### src/rtl/mem_port_arbiter.sv
// mem_port_arbiter
// Two-port round-robin arbiter in front of a single-ported data/IO memory.
// Port 0 is the load/store unit, port 1 a secondary master (debug loader or
// DMA). One access is held stable on the memory side for WAIT_CYCLES extra
// cycles, then a registered one-cycle response pulse goes back to the port
// that won.
module mem_port_arbiter #(
    parameter int Width       = 32,
    parameter int AddrW       = 12,
    parameter int WAIT_CYCLES = 0     // legal range 0..7
) (
    input  logic                 clk_i,
    input  logic                 rst_i,

    // Requester side, bit/port p belongs to requester p
    input  logic [1:0]           req_valid_i,
    output logic [1:0]           req_ready_o,
    input  logic [1:0]           req_we_i,
    input  logic [AddrW-1:0]     req_addr0_i,
    input  logic [AddrW-1:0]     req_addr1_i,
    input  logic [Width-1:0]     req_wdata0_i,
    input  logic [Width-1:0]     req_wdata1_i,
    input  logic [Width/8-1:0]   req_wstrb0_i,
    input  logic [Width/8-1:0]   req_wstrb1_i,

    // Response side, read data shared by both ports
    output logic [1:0]           rsp_valid_o,
    output logic [Width-1:0]     rsp_rdata_o,

    // Memory side
    output logic                 mem_en_o,
    output logic                 mem_we_o,
    output logic [AddrW-1:0]     mem_addr_o,
    output logic [Width-1:0]     mem_wdata_o,
    output logic [Width/8-1:0]   mem_wstrb_o,
    input  logic [Width-1:0]     mem_rdata_i
);

    localparam int StrbW = Width / 8;

    // Wait-state counter reload value; the counter is 3 bits wide because
    // WAIT_CYCLES never exceeds 7.
    localparam logic [2:0] WaitInit = 3'(WAIT_CYCLES);

    typedef enum logic {
        IDLE   = 1'b0,
        ACCESS = 1'b1
    } state_t;

    state_t             state_q, state_d;
    logic [2:0]         wcnt_q, wcnt_d;
    logic               last_grant_q, last_grant_d;
    logic               grant_q, grant_d;      // port currently being served

    // Latched request payload, presented to memory during ACCESS
    logic               we_q;
    logic [AddrW-1:0]   addr_q;
    logic [Width-1:0]   wdata_q;
    logic [StrbW-1:0]   wstrb_q;

    // Registered response
    logic [1:0]         rsp_valid_q;
    logic [Width-1:0]   rsp_rdata_q;

    logic               any_valid;
    logic               winner;
    logic               handshake;
    logic               final_beat;

    // Round-robin winner selection and the IDLE-only ready handshake.
    always_comb begin
        any_valid  = |req_valid_i;
        // On a tie the port that did not win last time goes first; with a
        // single requester that requester wins outright.
        winner     = (&req_valid_i) ? ~last_grant_q : req_valid_i[1];
        handshake  = (state_q == IDLE) && any_valid && !rst_i;
        final_beat = (state_q == ACCESS) && (wcnt_q == 3'd0);

        req_ready_o = 2'b00;
        if (handshake) begin
            req_ready_o = winner ? 2'b10 : 2'b01;
        end
    end

    // Next-state logic: grant in IDLE, count wait states in ACCESS.
    always_comb begin
        // NOTE: every signal gets a default first so no path leaves one
        // unassigned, which would otherwise infer a latch.
        state_d      = state_q;
        wcnt_d       = wcnt_q;
        last_grant_d = last_grant_q;
        grant_d      = grant_q;

        unique case (state_q)
            IDLE: begin
                if (any_valid) begin
                    state_d      = ACCESS;
                    wcnt_d       = WaitInit;
                    grant_d      = winner;
                    last_grant_d = winner;
                end
            end
            ACCESS: begin
                if (wcnt_q != 3'd0) begin
                    wcnt_d = wcnt_q - 3'd1;
                end else begin
                    state_d = IDLE;
                end
            end
            default: state_d = IDLE;
        endcase
    end

    // FSM state, counter and arbitration history registers.
    always_ff @(posedge clk_i) begin
        // NOTE: sequential state uses non-blocking assignments so every
        // register samples the pre-edge values, independent of block order.
        if (rst_i) begin
            state_q      <= IDLE;
            wcnt_q       <= 3'd0;
            last_grant_q <= 1'b1;   // port 0 wins the first tie
            grant_q      <= 1'b0;
        end else begin
            state_q      <= state_d;
            wcnt_q       <= wcnt_d;
            last_grant_q <= last_grant_d;
            grant_q      <= grant_d;
        end
    end

    // Capture the winner's payload on the handshake edge; it stays put for
    // the whole access.
    always_ff @(posedge clk_i) begin
        // NOTE: these are plain registers, not a memory array, so they are
        // reset to give the memory port a defined value after reset.
        if (rst_i) begin
            we_q    <= 1'b0;
            addr_q  <= '0;
            wdata_q <= '0;
            wstrb_q <= '0;
        end else if (handshake) begin
            we_q    <= winner ? req_we_i[1]  : req_we_i[0];
            addr_q  <= winner ? req_addr1_i  : req_addr0_i;
            wdata_q <= winner ? req_wdata1_i : req_wdata0_i;
            wstrb_q <= winner ? req_wstrb1_i : req_wstrb0_i;
        end
    end

    // Response pulse and read data, registered at the end of the final
    // access cycle. Read data holds until the next response.
    always_ff @(posedge clk_i) begin
        if (rst_i) begin
            rsp_valid_q <= 2'b00;
            rsp_rdata_q <= '0;
        end else begin
            rsp_valid_q <= 2'b00;
            if (final_beat) begin
                rsp_valid_q <= grant_q ? 2'b10 : 2'b01;
                rsp_rdata_q <= we_q ? '0 : mem_rdata_i;
            end
        end
    end

    // Memory-side drive. Enable is gated by reset in the same cycle so an
    // access aborted by reset never commits a write.
    always_comb begin
        mem_en_o    = (state_q == ACCESS) && !rst_i;
        mem_we_o    = mem_en_o && we_q;
        mem_addr_o  = addr_q;
        mem_wdata_o = wdata_q;
        mem_wstrb_o = wstrb_q;
        rsp_valid_o = rsp_valid_q;
        rsp_rdata_o = rsp_rdata_q;
    end

endmodule
### config.mk
export PLATFORM = ihp-sg13g2
export DESIGN_NAME = mem_port_arbiter
export DESIGN_NICKNAME = d
export VERILOG_FILES = /design/src/rtl/mem_port_arbiter.sv
export SDC_FILE = /design/constraint.sdc
export NUM_CORES = 1
export LEC_CHECK = 0
export BUFFER_PORTS_ARGS = -buffer_cell sg13g2_buf_4
export CELL_PAD_IN_SITES_DETAIL_PLACEMENT = 1
export CELL_PAD_IN_SITES_GLOBAL_PLACEMENT = 2
export CORE_UTILIZATION = 28
export DETAILED_ROUTE_END_ITERATION = 10
export GPL_ROUTABILITY_DRIVEN = 0
export PLACE_DENSITY_LB_ADDON = 0.1
export SLEW_MARGIN = 0
export SYNTH_ARGS = -nofsm -noshare
export SYNTH_HDL_FRONTEND = slang
export SYNTH_SLANG_ARGS = --single-unit
### constraint.sdc
create_clock -name clk_i -period 1 [get_ports clk_i]
set_input_delay 0.15 -clock clk_i [delete_from_list [all_inputs] [get_ports clk_i]]
set_output_delay 0.15 -clock clk_i [all_outputs]
set_load 0.01 [all_outputs]
# Word-level counts from Yosys, hierarchy flattened

Cells that the tools add are included.

Flip-flop bits (word level): 89
Input port bits: 134
Logic and storage cells: 44
Output and inout bits: 86

$add $sub $neg: 1
Reduce and logical (&&, ||, !) cells: 13
Eq/ne operators: 2
Mux-type cells: 15
Bitwise operators: 3

Operators with widths:

| kind                                                                | number |
|---|---|
| 32-bit 2-to-1 mux                                                   | 2 |
| 12-bit 2-to-1 mux                                                   | 1 |
| 2-bit 2-to-1 mux                                                    | 3 |
| 3-bit 2-to-1 mux                                                    | 2 |
| 3-bit one-hot mux with 2 select lines                               | 1 |
| 2-bit AND reduction                                                 | 3 |
| 1-bit logical AND                                                   | 5 |
| 1-bit 2-to-1 mux                                                    | 4 |
| 4-bit 2-to-1 mux                                                    | 1 |
| 2-bit OR reduction                                                  | 2 |
| 3-bit logical NOT                                                   | 1 |
| 1-bit NOT                                                           | 3 |
| 3-bit nonzero test                                                  | 1 |
| 3-bit by 1-bit subtractor with 3-bit output (second input constant) | 1 |
| 2-bit by 1-bit != test with 1-bit output (second input constant)    | 1 |
| 2-bit != test (second input constant)                               | 1 |
| 1-bit one-hot mux with 2 select lines                               | 1 |
| 1-bit logical NOT                                                   | 1 |

# Longest topological paths before layout

Gate-level depths: netlist (run 1).

Depth after elaboration: 4
Depth in mapped cells: 7
Gate-level depth less buffers: 3

# Least setup slack after synthesis (run 1)

OpenSTA, ideal clock, no wires.

Kind: flip-flop to flip-flop
Start point: register state_q
End point: register rsp_rdata_q[10] (netlist: rsp_rdata_o[10])
Data arrival time: 0.859 ns
Clock period less this slack: 0.975 ns
Setup time: 0.116 ns
Stages on the path, launching flop included: 8
Data required time: 0.884 ns
Setup slack: 0.025 ns
Buffers on the path: 4
Cell sequence: dfrbpq_1 buf_8 nor2b_2 buf_8 and4_1 buf_8 buf_16 a21o_1

Word-level cells in the longest chain between the ends: 1

RTL lines:

| item                   | RTL line | text |
|---|---|---|
| from (decl)            | 50       | `state_t state_q, state_d;` |
| from (signal assigned) | 124      | `state_q <= state_d;` |
| 1-bit logical AND      | 77       | `final_beat = (state_q == ACCESS) && (wcnt_q == 3'd0);` |
| to (signal assigned)   | 159      | `rsp_rdata_q <= we_q ? '0 : mem_rdata_i;` |
| to (decl)              | 63       | `logic [Width-1:0] rsp_rdata_q;` |

No other way between the ends.
A chain may end at the register's enable or synchronous reset.

# Worst setup path in the final report (run 1)

Start point: register state_q
End point: output req_ready_o[0]

Word-level cells in the longest chain between the ends: 4

RTL lines:

| item                            | RTL line | text |
|---|---|---|
| 1-bit NOT (no source line)      | -        |  |
| 1-bit logical AND (2 in series) | 76       | `handshake = (state_q == IDLE) && any_valid && !rst_i;` |
| 2-bit 2-to-1 mux                | 80       | `if (handshake) begin` |
| to (decl)                       | 17       | `output logic [1:0] req_ready_o,` |

No other way between the ends.

==> results of run 1 <==
per-layer routing:
layer	global-route usage [%]	vias to the layer above	wire, µm
Metal4	0	0	377
Metal3	13.47	57	13110
Metal1	-	2746	-
Metal5	0	-	0
Metal2	19.46	2338	14700
area by class of cell:
class	instances	area (µm²)
Clock buffer	17	749.3
Clock inverter	7	38.10
Inverter	52	286.7
Sequential cell	89	4364
Tie cell	89	645.9
Multi-Input combinational cell	325	3638
Fill cell	2163	16800
Timing Repair Buffer	365	5287
state kept, by name, indices dropped and copies added (netlist names):
| signal | count |
|---|---|
| grant_q | 1 |
| last_grant_q | 1 |
| mem_addr_o | 12 |
| mem_wdata_o | 32 |
| mem_wstrb_o | 4 |
| rsp_rdata_o | 32 |
| rsp_valid_o | 2 |
| state_q | 1 |
| wcnt_q | 3 |
| we_q | 1 |
power by group through the flow:
stage / logic, mW / registers [mW] / clock network (mW)
final: 1.89 / 5.29 / 3.58
after global routing: 2.05 / 5.32 / 3.82
after CTS: 1.76 / 5.30 / 3.68
after detailed placement: 1.67 / 5.34 / 0
after global placement: 1.65 / 5.33 / 0
after floorplan: 0.673 / 5.34 / 0
logic make-up after synthesis:
| family | after synthesis | share of synthesized area (%) |
|---|---|---|
| buffers and inverters | 122 | 11.50 |
| and+or+nand+nor | 106 | 10.88 |
| AOI/OAI and AO/OA | 219 | 29.22 |
| other | 1 | 0.08043 |
| DFF | 89 | 48.32 |
cell usage after synthesis, drive strengths merged, types with 2 or more instances:
cell    instances
buf            70
or2             2
nand2           2
nand2b         33
and2           53
a221oi         98
nor2            4
nor2b           2
o21ai          54
and4            2
a21oi          35
dfrbpq         89
nand3b          2
a21o           32
inv            52
nor3            2
per-stage QoR:
step                hold slack (ns)  util (%)
floorplan                    0.2515         -
global placement             0.2816     42.07
detailed placement           0.2875     42.10
CTS                        0.002549     45.50
global route              0.0005762     47.19
finish                      0.03634     47.19
final timing paths:
| check | cells past startpoint | to | slack, ns | startpoint |
|---|---|---|---|---|
| worst max-delay path | 5 | req_ready_o[0] | -0.12 | state_q |
| worst min register to register | 1 | rsp_valid_o[0] | 0.29 | grant_q |
| worst min-delay path | 2 | rsp_rdata_o[10] | 0.04 | mem_rdata_i[10] |
| worst max register to register | 6 | rsp_rdata_o[8] | -0.05 | state_q |
timing repair:
| item | in CTS | in global routing |
|---|---|---|
| setup buffers | 10 | 10 |
| endpoints found under the setup margin | 7 | 71 |
| pin swaps | 9 | 42 |
| gates resized for setup | 39 | 42 |
| hold endpoints to repair | 0 | 7 |
| hold buffers | 0 | 7 |
==> results.yml, run 1 <==
run_status:
  status: "complete, but fails checks"
  violations: "max-fanout violations, negative setup slack"
global_route:
  grt_overflow: 0
  grt_pass1_wl_um: 41720
  grt_pass1_vias: 5740
  grt_use_total_pct: 8.094
  grt_antenna_before_repair: 0
  grt_max_degree: 17
floorplan:
  die_h_um: 214.5
  core_um2: 31810
  initial_core_util_pct: 28.37
  tap_cells: 0
  die-area_um2: 46020
  std_cell_rows: 47
  die_x_um: 214.5
  pin_count: 220
finish:
  fin_nets: 1073
  final_area_um2: 15010
  final_cell_mix: "buf_4 (222), a221oi_1 (98), tiehi (89)"
  antenna_cells: 0
  drive_above_1_share_pct: 34.53
  stdcell_count: 944
  final_common_cell: "buf_4"
  area_delta_synth_final_pct: 66.34
sta:
  hold_violations: 0
  fin_crit_sh_pct: 111.8
  setup_ws_ns: -0.1176
  drv_fanout: 1
  slew_headroom_pct: 92.30
  clock_skew_ns: 0.008585
  setup_viol: 35
  worst_slew_pin_slew_ns: 0.1931
  slew_violations: 0
  tns_ns: -1.274
  fin_crit_ns: 1.118
  rsz0062_at_grt: "yes"
  fmax_mhz: 894.8
power_and_ir_drop:
  ir_drop_v: 0.01271
  p_int_mw: 8.709
  seq_power_share_pct: 49.1
  p_sw_mw: 2.059
  comb_power_share_pct: 17.6
  clockPowerShare_pct: 33.3
  p_total_mw: 10.77
  switching_share_pct: 19.12
  p_leak_nw: 1106
  power_density_nw_per_um2: 717.6
yosys:
  ys_warn_count: 1
  ys.flop_type: "dfrbpq_1"
  syn_inst: 537
  synth-seq-cells: 89
  yosysSeqAreaShare_pct: 48.32
  synthTopCellsByArea: "dfrbpq_1 (48%), a221oi_1 (16%), o21ai_1 (5.4%)"
  ys_types: 27
  yosysTopAreaCellShare_pct: 48.32
  syn_area_um2: 9023
  avgSynthCellArea_um2: 16.80
  yosysTopAreaCell: "dfrbpq_1"
detailed_routing:
  drtAntennaViolNets: 0
  viasPerCell: 5.446
  drc: 0
  routed_wl_um: 28190
  drt_iter0_drc: 267
  routedWlPerCell_um: 29.86
  dr.pass1.iters: 4
  vias: 5141
placed_design:
  pre_cts_ws_ns: -0.2228
  dp_hpwl_um: 23340
  port_buffers: 219
  placed_area_um2: 13390
  dp.cells: 896
clocking:
  h-tree-depth: 4
  cts_sinks: 89
  numCtsBuffers: 17
  clk_pin_slew_worst_paths_ns: 0.03
  cts_tree: "built"
  clk_path_buf_depth: 2
  clk_latency_ns: 0.30
  cts_root_buffer: "buf_8"
setup_path:
  critical_path_class: "reg -> out"
  start_kind: "flop"
  timing.critical_path.buf_inv: 3
  crit_chain: "buf_8 -> or2_1 -> buf_8 -> nor2_2 -> buf_8"
  cp_max_fo: 7
  worst_path_max_delay_cell: "dfrbpq_2"
  crit_family: "buffers and inverters"
  required_ns: 0.85
  path_common_cell: "buf_8"
  critPathCaptureType: "output port"
  slowest_delay_ns: 0.19
  cp.arrival_ns: 0.97
job:
  cap_violations: 0
hold_path:
  hp-class: "in -> reg"
No activity file was read; power rests on OpenSTA's default activity.
==> run 2: changes to the inputs <==
--- a/config.mk
+++ b/config.mk
@@ -8,7 +8,8 @@
 export BUFFER_PORTS_ARGS = -buffer_cell sg13g2_buf_4
 export CELL_PAD_IN_SITES_DETAIL_PLACEMENT = 1
 export CELL_PAD_IN_SITES_GLOBAL_PLACEMENT = 2
-export CORE_UTILIZATION = 28
+export CORE_MARGIN = 20
+export CORE_UTILIZATION = 31
 export DETAILED_ROUTE_END_ITERATION = 10
 export GPL_ROUTABILITY_DRIVEN = 0
 export PLACE_DENSITY_LB_ADDON = 0.1
==> constraint.sdc (replaced) <==
create_clock -name clk_i -period 1.2 [get_ports clk_i]
set_input_delay 0.18 -clock clk_i [delete_from_list [all_inputs] [get_ports clk_i]]
set_output_delay 0.18 -clock clk_i [all_outputs]
set_load 0.01 [all_outputs]
==> results.yml, run 2 (synthesis gave the netlist of run 1 again) <==
run_status:
  status: "complete, but fails checks"
  violations: "max-fanout violations, negative setup slack"
detailed_routing:
  viasPerCell: 5.478
  wl_metal2_um: 14180
  wl_metal4_um: 483
  dr.pass1.iters: 4
  vias: 5001
  drtAntennaViolNets: 0
  drt_iter0_drc: 300
  drc: 0
  routedWlPerCell_um: 29.90
  metal3WireLength_um: 12630
  routed_wl_um: 27300
setup_path:
  critPathCaptureType: "output port"
  cp.arrival_ns: 1.03
  reg2reg_slack_ns: 0.09
  required_ns: 1.02
  regToRegEndpoint: "rsp_rdata_o[24]"
  startpoint: "state_q"
  r2r_start: "state_q"
  cp_max_fo: 4
  start_kind: "flop"
  rr_worst_depth: 5
  critical_path_class: "reg -> out"
job:
  cap_violations: 0
hold_path:
  hp-class: "in -> reg"
  whs_path_depth: 2
  min_to: "rsp_rdata_o[29]"
  hp-start: "mem_rdata_i[29]"
power_and_ir_drop:
  comb_power_share_pct: 15.5
  clockPowerShare_pct: 34.1
  ir_drop_v: 0.009404
  p_sw_mw: 1.669
  p_leak_nw: 926.4
  seq_power_share_pct: 50.5
  switching_share_pct: 19.11
  power_density_nw_per_um2: 623.9
  p_int_mw: 7.064
clocking:
  cts_sinks: 89
  cts_tree: "built"
  numCtsBuffers: 17
  clk_latency_ns: 0.30
  clk_pin_slew_worst_paths_ns: 0.03
  clk_path_buf_depth: 2
  h-tree-depth: 4
  cts_root_buffer: "buf_8"
global_route:
  grt_overflow: 0
  grt_max_degree: 17
  grt_pass1_vias: 5715
  grt_antenna_before_repair: 0
  grt_pass1_wl_um: 41570
  grt_use_total_pct: 8.301
sta:
  clock_skew_ns: 0.006566
  setup_ws_ns: -0.008209
  hold_violations: 0
  slew_violations: 0
  fin_crit_ns: 1.208
  whs_ns: 0.06185
  worst_slew_pin_slew_ns: 0.2822
  drv_fanout: 1
  fmax_mhz: 827.7
  slew_headroom_pct: 88.74
  setup_viol: 1
  fin_crit_sh_pct: 100.7
  rsz0062_at_grt: "yes"
floorplan:
  initial_core_util_pct: 31.84
  std_cell_rows: 44
  die_h_um: 210.6
  die_x_um: 210.6
  tap_cells: 0
  die-area_um2: 44350
  pin_count: 220
  core_um2: 28340
placed_design:
  dp_hpwl_um: 23020
  pre_cts_ws_ns: -0.007753
  port_buffers: 219
  dp.cells: 883
finish:
  final_common_cell: "buf_4"
  fin_nets: 1042
  antenna_cells: 0
  stdcell_count: 913
  drive_above_1_share_pct: 30.67
  fin_util_pct: 49.40
  final_cell_mix: "buf_4 (221), a221oi_1 (98), tiehi (89)"
  area_delta_synth_final_pct: 55.16
## run 2: cell count changes in the layout (fill, tap and decap cells not counted), sizes merged
cell         before  now
buf             375  351
dlygate4sd3       7    0
## run 2: per-stage QoR
step | cell area (µm²) | TNS [ns] | power, mW
3_3_place_gp | 13080 | 0 | 5.745
4_1_cts | 13940 | 0 | 8.802
3_5_place_dp | 13080 | -0.007753 | 5.774
2_1_floorplan | 9662 | 0 | 5.015
5_1_grt | 14000 | -0.09771 | 9.078
6_report | 14000 | -0.008209 | 8.734
## run 2: per-layer routing
| metal | global-route usage (%) | part of all wire [%] | up-vias |
|---|---|---|---|
| Metal1 | - | - | 2682 |
| Metal2 | 20.25 | 52 | 2247 |
| Metal3 | 13.53 | 46 | 70 |
| Metal4 | 0.1790 | 1.8 | 2 |
| Metal5 | 0 | 0.048 | - |
## run 2: worst max path at each step
stage               slack (ns)              end
floorplan                 0.22  rsp_rdata_o[10]
global placement          0.09  mem_wdata_o[23]
detailed placement      -0.008  mem_wdata_o[19]
CTS                      0.002   req_ready_o[1]
global route             -0.06   req_ready_o[1]
finish                  -0.008   req_ready_o[1]
## run 2: final cells by class
type / count / area (µm²)
clock buffer: 17 / 749.3
clock inverter: 7 / 38.10
fill: 1939 / 14340
inverter: 52 / 286.7
multi-input combinational: 325 / 3634
sequential: 89 / 4362
tie: 89 / 645.9
timing repair buffer: 334 / 4284
## run 2: repair_timing
action,in CTS,in global routing
setup buffers,2,4
pin swaps,1,1
endpoints found under the setup margin,3,12
hold buffers,0,0
resized for setup,11,7
## run 2: critical path, cell delays in order, from the launching register on
cell      delay (ns)
dfrbpq_2        0.20
buf_8           0.08
buf_16          0.07
nand3b_1        0.14
nor2_2          0.14
buf_8           0.11
## run 2: power groups by stage
stage / Combinational [mW] / Sequential (mW) / Clock (mW)
3_3_place_gp: 1.31 / 4.44 / 0
4_1_cts: 1.35 / 4.41 / 3.04
6_report: 1.35 / 4.41 / 2.98
3_5_place_dp: 1.33 / 4.44 / 0
2_1_floorplan: 0.561 / 4.45 / 0
5_1_grt: 1.48 / 4.43 / 3.17
==> run 3: changes to the inputs <==
==> constraint.sdc (replaced) <==
create_clock -name clk_i -period 1.3 [get_ports clk_i]
set_input_delay 0.195 -clock clk_i [delete_from_list [all_inputs] [get_ports clk_i]]
set_output_delay 0.195 -clock clk_i [all_outputs]
set_load 0.02 [all_outputs]
==> results.yml, run 3 (synthesis gave the netlist of run 1 again) <==
floorplan:
  die_x_um: 210.6
  die_h_um: 210.6
  initial_core_util_pct: 31.84
  core_um2: 28340
  tap_cells: 0
  std_cell_rows: 44
  pin_count: 220
  die-area_um2: 44350
detailed_routing:
  drtAntennaViolNets: 0
  viasPerCell: 5.623
  dr.pass1.iters: 4
  routed_wl_um: 27450
  drt_iter0_drc: 299
  vias: 5111
  drc: 0
  routedWlPerCell_um: 30.20
sta:
  fmax_mhz: 831.4
  slew_violations: 0
  fin_crit_ns: 1.203
  setup_viol: 0
  fin_crit_sh_pct: 92.53
  hold_violations: 0
  clock_skew_ns: 0.005423
  whs_ns: 0.06979
  rsz0062_at_grt: "no"
  drv_fanout: 1
  slew_headroom_pct: 91.33
  worst_slew_pin_slew_ns: 0.2174
global_route:
  grt_pass1_wl_um: 41660
  grt_use_total_pct: 8.268
  grt_max_degree: 17
  grt_pass1_vias: 5767
  grt_antenna_before_repair: 0
  grt_overflow: 0
run_status:
  violations: "max-fanout violations"
  status: "complete, but fails checks"
clocking:
  cts_sinks: 89
  h-tree-depth: 4
  cts_tree: "built"
  clk_pin_slew_worst_paths_ns: 0.03
  cts.hold.buffers_added: 0
  numCtsBuffers: 17
  clk_latency_ns: 0.29
  clk_path_buf_depth: 2
  cts_root_buffer: "buf_8"
power_and_ir_drop:
  p_total_mw: 8.091
  ir_drop_v: 0.007100
  p_leak_nw: 934.5
  power_density_nw_per_um2: 585.6
finish:
  fill_cells: 1937
  final_common_cell: "buf_4"
  fin_nets: 1038
  multi_input_area_um2: 3622
  area_delta_synth_final_pct: 53.15
  fin_util_pct: 48.76
  antenna_cells: 0
  drive_above_1_share_pct: 29.04
  final_cell_mix: "buf_4 (222), a221oi_1 (98), tiehi (89)"
  regArea_um2: 4362
setup_path:
  cp_max_fo: 8
  start_kind: "flop"
  reg2reg_slack_ns: 0.16
  cp.arrival_ns: 1.01
  critPathCaptureType: "output port"
  regToRegEndpoint: "rsp_rdata_o[3]"
  critical_path_class: "reg -> out"
  required_ns: 1.11
  r2r_start: "state_q"
  rr_worst_depth: 5
hold_path:
  min_to: "wcnt_q[0]"
  hp-start: "rst_i"
  hp-class: "in -> reg"
  whs_path_depth: 2
job:
  cap_violations: 0
placed_design:
  port_buffers: 219
  dp_hpwl_um: 23180
## run 3: per-layer routing
layer | part of all wire, % | GRT usage, % | wire, µm
Metal5 | 0.087 | 0 | 24
Metal4 | 1.2 | 0 | 323
Metal3 | 46 | 13.67 | 12680
Metal2 | 53 | 20.10 | 14420
## run 3: how the worst max path moves through the flow
stage | end | start | slack, ns
2_1_floorplan | req_ready_o[0] | req_valid_i[0] | 0.32
3_3_place_gp | rsp_rdata_o[13] | state_q | 0.15
3_5_place_dp | mem_wdata_o[15] | req_valid_i[0] | -0.02
4_1_cts | mem_we_o | state_q | 0.0003
5_1_grt | mem_we_o | state_q | 0.02
6_report | mem_we_o | state_q | 0.1
## run 3: where the power goes
| group | switching (mW) | total (mW) | internal [mW] |
|---|---|---|---|
| logic | 0.639 | 1.29 | 0.654 |
| registers | 0.0885 | 4.07 | 3.98 |
| clock network | 0.873 | 2.73 | 1.86 |
## run 3: layout make-up
| cell class | instances | share of cell area (%) |
|---|---|---|
| inverter | 52 | 2.075 |
| clock inverter | 7 | 0.2757 |
| tie | 89 | 4.674 |
| clock buffer | 17 | 5.423 |
| sequential | 89 | 31.57 |
| multi-input combinational | 325 | 26.21 |
| timing repair buffer | 330 | 29.78 |
## run 3: critical path: stages (launching register included)
cell	delay [ns]
dfrbpq_2	0.21
buf_8	0.09
buf_2	0.09
nor2b_2	0.12
and2_1	0.10
buf_4	0.10
## run 3: timing repair
item | CTS | global route
gates resized for setup | 4 | 5
setup buffers | 1 | 0
endpoints found under the setup margin | 2 | 13
cloned | 0 | 0
hold endpoints to repair | 0 | 0
## run 3: per-stage QoR
stage | TNS (ns) | cells | area [µm²] | worst slack [ns]
5_1_grt | 0 | 909 | 13820 | 0.01585
2_1_floorplan | 0 | 625 | 9662 | 0.3247
3_5_place_dp | -0.03346 | 884 | 12990 | -0.02487
4_1_cts | 0 | 909 | 13800 | 0.0002567
3_3_place_gp | 0 | 883 | 12990 | 0.1453
6_report | 0 | 909 | 13820 | 0.09716
